$ cat src/rtl/clock_pkg.sv
`default_nettype none
// ============================================================================
// Package : clock_pkg
// Brief   : Shared terminal values and mode encodings for the 24 h clock
//           datapath (seconds, minutes and hours stages).
// Rev     : 1.0  initial release
// ============================================================================
package clock_pkg;

  localparam logic [5:0] MIN_MAX  = 6'd59;
  localparam logic [4:0] HOUR_MAX = 5'd23;
  localparam logic [5:0] SEC_MAX  = 6'd59;

  // MODE_BAD is never entered on purpose; it exists so the FSM can name the
  // spare code and steer it back to RUN.
  typedef enum logic [1:0] {
    MODE_RUN     = 2'b00,
    MODE_SET_HR  = 2'b01,
    MODE_SET_MIN = 2'b10,
    MODE_BAD     = 2'b11
  } mode_e;

endpackage : clock_pkg
`default_nettype wire

$ cat src/rtl/bin2bcd_6.sv
`default_nettype none
// ============================================================================
// Module : bin2bcd_6
// Brief  : Combinational 6-bit binary (0..63) to two-digit BCD {tens, ones}.
// Rev    : 1.0  initial release
// ============================================================================
module bin2bcd_6 (
  input  logic [5:0] i_bin,
  output logic [7:0] o_bcd
);

  logic [3:0] w_tens;
  logic [3:0] w_ones;

  // Range compare against each decade; the remainder always fits in 4 bits.
  always_comb begin
    w_tens = 4'd0;
    w_ones = i_bin[3:0];
    if (i_bin >= 6'd60) begin
      w_tens = 4'd6;
      w_ones = 4'(i_bin - 6'd60);
    end else if (i_bin >= 6'd50) begin
      w_tens = 4'd5;
      w_ones = 4'(i_bin - 6'd50);
    end else if (i_bin >= 6'd40) begin
      w_tens = 4'd4;
      w_ones = 4'(i_bin - 6'd40);
    end else if (i_bin >= 6'd30) begin
      w_tens = 4'd3;
      w_ones = 4'(i_bin - 6'd30);
    end else if (i_bin >= 6'd20) begin
      w_tens = 4'd2;
      w_ones = 4'(i_bin - 6'd20);
    end else if (i_bin >= 6'd10) begin
      w_tens = 4'd1;
      w_ones = 4'(i_bin - 6'd10);
    end
    o_bcd = {w_tens, w_ones};
  end

endmodule : bin2bcd_6
`default_nettype wire

$ cat src/rtl/min_hour_counter.sv
`default_nettype none
// ============================================================================
// Module : min_hour_counter
// Brief  : Minutes/hours stage of the 24 h clock. Advances on the seconds
//          tick in RUN, lets the user set hours/minutes with two buttons,
//          and emits a one-cycle day_tick at midnight rollover.
// Rev    : 1.0  initial release
// ============================================================================
module min_hour_counter
  import clock_pkg::*;
#(
  parameter logic [5:0] MIN_MAX  = clock_pkg::MIN_MAX,
  parameter logic [4:0] HOUR_MAX = clock_pkg::HOUR_MAX
) (
  input  logic       clk_1Hz,
  input  logic       rst,
  input  logic       tick,
  input  logic       mode_btn,
  input  logic       inc_btn,
  output logic [5:0] minutes,
  output logic [4:0] hours,
  output logic [7:0] min_bcd,
  output logic [7:0] hr_bcd,
  output logic       day_tick,
  output logic [1:0] mode
);

  mode_e      r_state;
  mode_e      w_state_nxt;

  logic       r_mode_btn_q;
  logic       r_inc_btn_q;
  logic       w_mode_edge;
  logic       w_inc_edge;

  logic [5:0] r_min;
  logic [4:0] r_hr;
  logic [7:0] r_min_bcd;
  logic [7:0] r_hr_bcd;
  logic       r_day;

  logic [5:0] w_min_nxt;
  logic [4:0] w_hr_nxt;
  logic       w_day_nxt;
  logic [5:0] w_min_inc;
  logic [4:0] w_hr_inc;
  logic [7:0] w_min_bcd_nxt;
  logic [7:0] w_hr_bcd_nxt;

  // Button history resets high so a button held through reset gives no edge.
  always_ff @(posedge clk_1Hz) begin
    if (rst) begin
      r_mode_btn_q <= 1'b1;
      r_inc_btn_q  <= 1'b1;
    end else begin
      r_mode_btn_q <= mode_btn;
      r_inc_btn_q  <= inc_btn;
    end
  end

  assign w_mode_edge = mode_btn & ~r_mode_btn_q;
  assign w_inc_edge  = inc_btn  & ~r_inc_btn_q;

  // Wrapping increments at native width; shared by RUN carry and SET modes.
  assign w_min_inc = (r_min == MIN_MAX)  ? 6'd0 : r_min + 6'd1;
  assign w_hr_inc  = (r_hr  == HOUR_MAX) ? 5'd0 : r_hr  + 5'd1;

  // Mode state register.
  always_ff @(posedge clk_1Hz) begin
    if (rst) begin
      r_state <= MODE_RUN;
    end else begin
      r_state <= w_state_nxt;
    end
  end

  // Next mode and next time: the field update for the current mode is
  // applied even when the mode button advances the state on the same edge.
  always_comb begin
    w_state_nxt = r_state;
    w_min_nxt   = r_min;
    w_hr_nxt    = r_hr;
    w_day_nxt   = 1'b0;
    case (r_state)
      MODE_RUN: begin
        if (tick) begin
          w_min_nxt = w_min_inc;
          if (r_min == MIN_MAX) begin
            w_hr_nxt  = w_hr_inc;
            w_day_nxt = (r_hr == HOUR_MAX);
          end
        end
        if (w_mode_edge) begin
          w_state_nxt = MODE_SET_HR;
        end
      end
      MODE_SET_HR: begin
        if (w_inc_edge) begin
          w_hr_nxt = w_hr_inc;
        end
        if (w_mode_edge) begin
          w_state_nxt = MODE_SET_MIN;
        end
      end
      MODE_SET_MIN: begin
        if (w_inc_edge) begin
          w_min_nxt = w_min_inc;
        end
        if (w_mode_edge) begin
          w_state_nxt = MODE_RUN;
        end
      end
      default: begin
        w_state_nxt = MODE_RUN;
      end
    endcase
  end

  // BCD is derived from the next-state values so it moves with the binary.
  bin2bcd_6 u_min_bcd (
    .i_bin (w_min_nxt),
    .o_bcd (w_min_bcd_nxt)
  );

  bin2bcd_6 u_hr_bcd (
    .i_bin ({1'b0, w_hr_nxt}),
    .o_bcd (w_hr_bcd_nxt)
  );

  // Time, BCD and day pulse registers.
  always_ff @(posedge clk_1Hz) begin
    if (rst) begin
      r_min     <= 6'd0;
      r_hr      <= 5'd0;
      r_min_bcd <= 8'h00;
      r_hr_bcd  <= 8'h00;
      r_day     <= 1'b0;
    end else begin
      r_min     <= w_min_nxt;
      r_hr      <= w_hr_nxt;
      r_min_bcd <= w_min_bcd_nxt;
      r_hr_bcd  <= w_hr_bcd_nxt;
      r_day     <= w_day_nxt;
    end
  end

  assign minutes  = r_min;
  assign hours    = r_hr;
  assign min_bcd  = r_min_bcd;
  assign hr_bcd   = r_hr_bcd;
  assign day_tick = r_day;
  assign mode     = r_state;

endmodule : min_hour_counter
`default_nettype wire

$ cat config.mk
export PLATFORM = ihp-sg13g2
export DESIGN_NAME = min_hour_counter
export DESIGN_NICKNAME = d
export VERILOG_FILES = /design/src/rtl/clock_pkg.sv /design/src/rtl/bin2bcd_6.sv /design/src/rtl/min_hour_counter.sv
export SDC_FILE = /design/constraint.sdc
export NUM_CORES = 1
export LEC_CHECK = 0
export BUFFER_PORTS_ARGS = -buffer_cell sg13g2_buf_2
export CAP_MARGIN = 20
export CORE_ASPECT_RATIO = 0.6
export CORE_MARGIN = 24
export CORE_UTILIZATION = 30
export CTS_CLUSTER_SIZE = 7
export DETAILED_ROUTE_END_ITERATION = 12
export PLACE_DENSITY = 0.58
export SLEW_MARGIN = 10
export SYNTH_ARGS = -nofsm -noshare
export SYNTH_HDL_FRONTEND = slang
export SYNTH_SLANG_ARGS = --single-unit
export TNS_END_PERCENT = 100
$ cat constraint.sdc
create_clock -name clk_1Hz -period 2 [get_ports clk_1Hz]
set_clock_uncertainty 0.05 [all_clocks]
set_input_delay 0 -clock clk_1Hz [delete_from_list [all_inputs] [get_ports clk_1Hz]]
set_output_delay 0 -clock clk_1Hz [all_outputs]
set_load 0.005 [all_outputs]
==> results of run 1 <==
## layout by cell type (no fill, tap or decap), drive strengths merged
cell type / instances
xor2: 1
inv: 11
dlygate4sd3: 3
xnor2: 8
nor4: 10
nand3: 2
dfrbpq: 27
nand3b: 3
nor2: 33
buf: 52
mux2: 7
and2: 12
a21o: 3
nor2b: 4
o21ai: 16
a221oi: 9
nand2b: 4
tielo: 3
a21oi: 15
nand4: 3
tiehi: 27
or3: 2
nor3: 13
a22oi: 6
or2: 4
nand2: 21
## synthesized netlist by cell type, drive strengths merged
| library cell | instances | area, µm² |
|---|---|---|
| a21o | 3 | 38.1 |
| a21oi | 15 | 136 |
| a221oi | 9 | 131 |
| a22oi | 6 | 65.1 |
| and2 | 12 | 109 |
| buf | 19 | 185 |
| dfrbpq | 27 | 1320 |
| inv | 10 | 54.4 |
| mux2 | 7 | 131 |
| nand2 | 21 | 152 |
| nand2b | 4 | 47.2 |
| nand3 | 2 | 18.1 |
| nand3b | 3 | 38.1 |
| nand4 | 3 | 32.7 |
| nor2 | 33 | 240 |
| nor2b | 4 | 36.3 |
| nor3 | 13 | 118 |
| nor4 | 10 | 109 |
| o21ai | 16 | 145 |
| or2 | 4 | 36.3 |
| or3 | 2 | 27.2 |
| tiehi | 1 | 7.26 |
| tielo | 1 | 7.26 |
| xnor2 | 8 | 116 |
| xor2 | 1 | 14.5 |
## worst max-delay path: cells and delay by family (launching register included)
family | cells | cell delay [ns]
compound gates | 2 | 0.56
xor+xnor | 1 | 0.17
flops | 1 | 0.24
simple gates | 4 | 0.61
## power by group through the flow
stage	clock network (µW)	logic (µW)	registers [µW]
after global placement	0	77.4	754
final	215	82.0	743
after detailed placement	0	76.7	754
after floorplan	0	54.9	753
after global routing	249	92.1	743
after CTS	231	81.0	742
## worst min path at each step
stage	from	endpoint	slack, ns	cells after the start
after floorplan	inc_btn	r_inc_btn_q	0.06	1
after global placement	mode_btn	r_mode_btn_q	0.13	2
after detailed placement	rst	hr_bcd[2]	0.13	2
after CTS	tick	day_tick	0.11	5
after global routing	tick	day_tick	0.14	5
final	tick	day_tick	0.11	5
## registers in the layout, indices dropped and copies added (netlist names)
signal and count:
day_tick 1, hours 5, hr_bcd 5, min_bcd 6, minutes 6, mode 2
r_inc_btn_q 1, r_mode_btn_q 1
## per-stage QoR
stage	worst slack [ns]	hold slack [ns]
3_3_place_gp	0.267	0.129
6_report	0.193	0.110
5_1_grt	0.0843	0.135
3_5_place_dp	0.278	0.130
2_1_floorplan	0.646	0.0552
4_1_cts	0.245	0.105
## layout make-up
cell class	count	area, µm²
Inverter	10	54.4
Clock inverter	1	5.44
Tie cell	30	218
Fill cell	668	6370
Clock buffer	5	72.6
Sequential cell	27	1320
Timing Repair Buffer	50	450
Multi-Input combinational cell	176	1740
## logic make-up (layout without fill, tap and decap cells)
| kind of cell | after synthesis | after routing | synth area share |
|---|---|---|---|
| xor+xnor | 9 | 9 | 0.0394 |
| mux | 7 | 7 | 0.0394 |
| buf+inv | 29 | 66 | 0.0722 |
| flops | 27 | 27 | 0.399 |
| simple gates | 111 | 111 | 0.291 |
| other cells | 2 | 30 | 0.00438 |
| compound gates | 49 | 49 | 0.155 |
## metal layers
layer   GRT usage  part of all wire  up-vias
Metal1          -                 -      926
Metal2     0.0735              0.40      786
Metal3     0.0905              0.58       26
Metal4          0             0.012        0
Metal5          0                 0        -
==> impl_metrics.toml, run 1 <==
[run_status]
status = "completed"

[timing]
fin_crit_sh = 0.904
final.min_clock_period_ns = 1.81
final.setup.tns_ns = 0
slew_violations = 0
worst_pin_slew_ns = 0.337
slew_headroom = 0.865
drv_fanout = 0
final_hold_viol_count = 0
setup_viol = 0
rsz0062_at_grt = "no"
max_freq_ghz = 0.553

[pwr]
clockPowerShare = 0.207
p_leak_uw = 0.411
ir_worst_vdd_mv = 3.08
seqPwrFrac = 0.715
power_frac_comb = 0.079
p_int_uw = 864
power_uw = 1040
powerDensity_nw_per_um2 = 269
p_sw_frac = 0.169
p_switching_uw = 176

[global_routing]
grt_pass1_vias = 1818
grt_overflow = 0
grt_usage = 0.0418
antenna_found_initial = 0
grt_start_max_net_pins = 9
grt_pass1_wl_um = 11300

[cts]
htree_levels = 2
clock-sinks = 27
ctsResizeCount = 0
clk_latency_ns = 0.20
hold_buffers = 3
cts_setup_buffers = 0
cts-buffers-inserted = 5
cts_buffer_depth = 2
cts_tree = "built"
clk_pin_slew_worst_paths_ns = 0.05
root_buffer = "buf_4"

[finish]
stdcell_area_um2 = 3860
antenna-diode-count = 0
drive_above_1_share = 0.144
nets = 305
fin_cells = 299
area_delta_synth_final_pct = 16.5
final_util = 0.377

[floorplan]
initial_core_util = 0.324
die_x_um = 184
tap_cells = 0
die_area_um2 = 23800
rows = 20
die_h_um = 129
design.core.area_um2 = 10200
io_pins = 35

[route]
drt_iter0_drc = 63
wl_metal3_um = 4280
wl_metal4_um = 86
vias_per_cell = 5.81
ant_nets = 0
dr_total_vias = 1738
wl_per_cell_um = 24.5
routedLengthmetal2_um = 2970
wl_um = 7340
detail_route.first_pass.iterations = 4
drc = 0

[setup_path]
critPathRequiredTime_ns = 1.97
r2r_end = "min_bcd[3]"
critPathLaunchType = "register"
reg2reg_depth = 7
worst-setup-path-type = "reg -> reg"
slowest_stage = "a21oi_1"
worstSetupEndpointType = "register"
crit_end = "min_bcd[3]"
critPathLaunch = "mode[1]"
path_cells = "nand3b_1 -> a21oi_1 -> xnor2_1 -> or2_1 -> nor4_1 -> nor3_1 -> a221oi_1"
slowest_delay_ns = 0.35
path_max_fanout = 6
worstReg2RegStart = "mode[1]"
crit_arrival_ns = 1.78
rrSetupSlack_ns = 0.19

[synth]
synth.distinct_cells = 31
ys_seq_area_frac = 0.399
synth_seq_cells = 27
syn_inst = 234
syn_area_um2 = 3320
syn_avg_cell_area_um2 = 14.2
synth_warnings = 1

[placement]
placed_cells = 290
dpl_cell_area_um2 = 3740
hpwl_um = 6000
io_buffers = 31
gp_congestion = 0.487

[run]
cap_viol_max_count = 0

[worst_hold_path]
hp-class = "in -> reg"
No activity file was read; power rests on OpenSTA's default activity.
==> inputs of run 2 (changes only) <==
Settings changed: SETUP_SLACK_MARGIN from default to 0.4.
==> run 2 against run 1 <==
Net effect: sequential power about the same; register-to-register slack improved by 0.28 ns; via count increased by 4.8%; critical path depth unchanged; sequential share of layout area decreased by 0.94 points; global-route usage about the same; clock power about the same; utilization increased by 1.3 points; largest power group unchanged.
==> impl_metrics.toml, run 2 (synthesized netlist as in run 1, its figures left out) <==
[timing]
final.min_clock_period_ns = 1.53
worst_pin_slew_ns = 0.208
setup_viol = 0
rsz0062_at_grt = "no"
final.setup.tns_ns = 0
slew_headroom = 0.917
slew_violations = 0
fin_crit_sh = 0.763
final_hold_viol_count = 0
drv_fanout = 0
max_freq_ghz = 0.655

[route]
wl_um = 7580
vias_per_cell = 5.87
wl_per_cell_um = 24.4
detail_route.first_pass.iterations = 4
ant_nets = 0
drt_iter0_drc = 70
dr_total_vias = 1821
drc = 0

[pwr]
powerDensity_nw_per_um2 = 262
power_uw = 1050
ir_worst_vdd_mv = 3.11
p_leak_uw = 0.405

[cts]
clock-sinks = 27
cts-buffers-inserted = 5
clk_latency_ns = 0.20
clk_pin_slew_worst_paths_ns = 0.05
htree_levels = 2
cts_tree = "built"
cts_buffer_depth = 2
root_buffer = "buf_4"

[worst_hold_path]
hp-class = "in -> reg"

[floorplan]
die_area_um2 = 23800
tap_cells = 0
die_x_um = 184
die_h_um = 129
design.core.area_um2 = 10200
io_pins = 35
rows = 20
initial_core_util = 0.324

[finish]
antenna-diode-count = 0
final_common_cell = "buf_2"
fin_cells = 310
drive_above_1_share = 0.177
area_delta_synth_final_pct = 20.4
nets = 316
final_cell_mix = "buf_2, nor2_1, tiehi, dfrbpq_1, buf_1"

[setup_path]
worst-setup-path-type = "reg -> reg"
critPathBufInv = 0
worstSetupEndpointType = "register"
slowest_stage = "mux2_2"
slowest_delay_ns = 0.24
crit_family = "simple AND/OR/NAND/NOR gates"
critPathLaunchType = "register"
critPathRequiredTime_ns = 1.98
crit_path_frequent_cell = "nor3_1"
path_max_fanout = 8
path_cells = "nand2b_2 -> a21o_1 -> nor3_2 -> mux2_2 -> nor3_1 -> nor3_1 -> a221oi_1"
crit_arrival_ns = 1.51

[global_routing]
grt_pass1_wl_um = 11400
grt_start_max_net_pins = 9
grt_pass1_vias = 1837
grt_overflow = 0
grt_usage = 0.0422
antenna_found_initial = 0

[run_status]
status = "completed"

[placement]
hpwl_um = 6000
placed_cells = 290
io_buffers = 31
gp_congestion = 0.487

[run]
cap_viol_max_count = 0
-- run 2: cell types whose count changed in the layout (fill, tap and decap cells not counted) --
cell      before  now
a21oi_1       15   13
a21oi_2        0    2
buf_1         14   23
buf_2         33   34
buf_4          5    6
dfrbpq_1      27   23
dfrbpq_2       0    4
nand2b_1       2    1
nand2b_2       2    3
nor2_1        33   32
nor2_2         0    1
nor3_1        13   11
nor3_2         0    2
-- run 2: routing by layer --
metal / vias to the layer above / wire (µm) / GRT usage
Metal2: 807 / 3080 / 0.0741
Metal5: - / 28 / 0
Metal4: 9 / 159 / 0
Metal1: 954 / - / -
Metal3: 51 / 4310 / 0.0917
-- run 2: report_power, final --
group          switching [µW]  internal, µW  total (µW)
combinational            50.7          34.5        85.3
clock                     122          94.4         217
sequential               6.68           738         745
total                     179           867        1050
-- run 2: cell type report --
class / instances / area [µm²]
multi-input combinational: 176 / 1770
sequential: 27 / 1330
fill: 664 / 6240
tie: 30 / 218
timing repair buffer: 61 / 539
clock inverter: 1 / 5.44
inverter: 10 / 54.4
clock buffer: 5 / 72.6
-- run 2: repair_timing --
| item | in CTS | in global routing |
|---|---|---|
| gates cloned | 0 | 0 |
| gates resized for setup | 2 | 9 |
| endpoints found under the setup margin | 5 | 7 |
| endpoints found under the hold margin | 3 | 0 |
| pin swaps | 2 | 2 |
| setup buffers | 4 | 7 |
| hold buffers | 3 | 0 |
-- run 2: worst paths after layout --
kind,from,endpoint,slack [ns],cells past startpoint
setup / recovery,mode[1],min_bcd[3],0.47,7
setup reg to reg,mode[1],min_bcd[3],0.47,7
hold reg to reg,mode[1],mode[0],0.24,1
hold / removal,tick,day_tick,0.13,5
-- run 2: worst register-to-register path, stage by stage, from the launching register on --
cell and delay [ns]:
dfrbpq_2 0.21, nand2b_2 0.19, a21o_1 0.19, nor3_2 0.14, mux2_2 0.24, nor3_1 0.10, nor3_1 0.06, a221oi_1 0.20
-- run 2: stage by stage --
stage	util	setup WS (ns)	hold WS, ns	area (µm²)
floorplan	-	0.646	0.0552	3520
global placement	0.365	0.267	0.129	3740
detailed placement	0.365	0.278	0.130	3740
CTS	0.382	0.414	0.111	3910
global route	0.390	0.367	0.146	3990
finish	0.390	0.473	0.126	3990
==> inputs of run 3 (changes only) <==
Clock period 2 ns to 1.6 ns, I/O delays scaled along.
==> run 3 against run 2 <==
Net effect: first-iteration DRC count up 51%; final cell count rose by 11%; sequential cell count stayed put; register-to-register slack worse by 0.25 ns; count of clock-buffer cells in the layout is 2 higher; sequential power is 25% higher; critical path type unchanged.
==> impl_metrics.toml, run 3 (synthesized netlist as in run 1, its figures left out) <==
[timing]
drv_fanout = 0
setup_viol = 0
rsz0062_at_grt = "yes"
worst_pin_slew_ns = 0.217
slew_headroom = 0.914
layout_setup_ws_ns = 0.226
slew_violations = 0
max_freq_ghz = 0.728
final.setup.tns_ns = 0
fin_crit_sh = 0.859
final_hold_viol_count = 0
final.min_clock_period_ns = 1.37

[placement]
hpwl_um = 5890
gp_congestion = 0.505
placed_cells = 295
io_buffers = 31
pre_cts_slack_ns = 0.102

[finish]
nets = 349
area_delta_synth_final_pct = 33.0
fill_cells = 669
drive_above_1_share = 0.261
antenna-diode-count = 0
fin_cells = 345
final_cell_mix = "buf_1, buf_2, nor2_1, tiehi, dfrbpq_1"

[setup_path]
crit_arrival_ns = 1.38
worstSetupEndpointType = "register"
critPathLaunchType = "register"
rrSetupSlack_ns = 0.23
worst-setup-path-type = "reg -> reg"
critPathRequiredTime_ns = 1.60
path_max_fanout = 6

[pwr]
clockPowerShare = 0.219
powerDensity_nw_per_um2 = 305
ir_worst_vdd_mv = 3.42
p_int_uw = 1110
p_leak_uw = 0.379
seqPwrFrac = 0.691
p_switching_uw = 239
p_sw_frac = 0.177
power_uw = 1340
power_frac_comb = 0.090

[global_routing]
grt_start_max_net_pins = 9
grt_overflow = 0
grt_pass1_vias = 1912
grt_pass1_wl_um = 11800
grt_usage = 0.0435
antenna_found_initial = 0

[route]
wl_metal4_um = 204
drc = 0
wl_um = 7870
vias_per_cell = 5.49
wl_per_cell_um = 22.8
detail_route.first_pass.iterations = 4
routedLengthmetal2_um = 3370
wl_metal3_um = 4290
drt_iter0_drc = 106
ant_nets = 0
dr_total_vias = 1893

[cts]
clock-sinks = 27
cts_tree = "built"
cts_buffer_depth = 2
clk_pin_slew_worst_paths_ns = 0.05
root_buffer = "buf_4"
clk_latency_ns = 0.20
cts-buffers-inserted = 5
htree_levels = 2

[floorplan]
rows = 20
initial_core_util = 0.324
die_x_um = 184
die_area_um2 = 23800
tap_cells = 0
design.core.area_um2 = 10200
die_h_um = 129
io_pins = 35

[worst_hold_path]
hp-class = "in -> reg"

[run_status]
status = "completed"

[run]
cap_viol_max_count = 0
## run 3: stage by stage
step	hold WS, ns	area (µm²)	utilization
after floorplan	0.0552	3580	-
after global routing	0.0463	4410	0.431
after detailed placement	0.132	3810	0.372
after CTS	0.0122	4190	0.410
after global placement	0.128	3810	0.372
final	0.0120	4410	0.431
## run 3: timing repair
item	4_1_cts	5_1_grt
hold buffers	2	0
hold endpoints to repair	2	0
pin swaps	17	16
gates resized for setup	11	26
setup buffers	30	10
setup endpoints to repair	17	18
## run 3: final cells by class
type / count / area [µm²] / area share
multi-input cells: 176 / 1870 / 0.425
flip-flops and latches: 27 / 1330 / 0.302
repair buffers: 94 / 838 / 0.190
tie cells: 30 / 218 / 0.0493
clock buffers: 7 / 87.1 / 0.0197
inverters: 10 / 56.2 / 0.0127
clock inverters: 1 / 5.44 / 0.00123
## run 3: critical path: stages (launching register included)
cell	delay (ns)
dfrbpq_2	0.20
nand2b_2	0.15
nor3_2	0.12
buf_1	0.09
a21o_1	0.12
nand2_1	0.14
mux2_1	0.17
a22oi_1	0.06
a221oi_1	0.13
## run 3: final timing paths
kind / from / end / cells after the start
hold / removal: rst / hr_bcd[3] / 4
setup / recovery: mode[1] / hr_bcd[1] / 8
hold reg to reg: r_mode_btn_q / mode[0] / 3
setup reg to reg: mode[1] / hr_bcd[1] / 8
## run 3: layer usage
metal / vias up / global-route usage / part of all wire
Metal5: - / 0 / 0
Metal4: 0 / 0 / 0.026
Metal3: 55 / 0.0876 / 0.55
Metal2: 820 / 0.0857 / 0.43
Metal1: 1018 / - / -
## run 3: power groups by stage
stage	logic, µW	registers, µW	clock network (µW)
CTS	115	928	309
floorplan	70.1	942	0
finish	121	930	294
global route	137	928	335
global placement	99.0	945	0
detailed placement	99.0	945	0
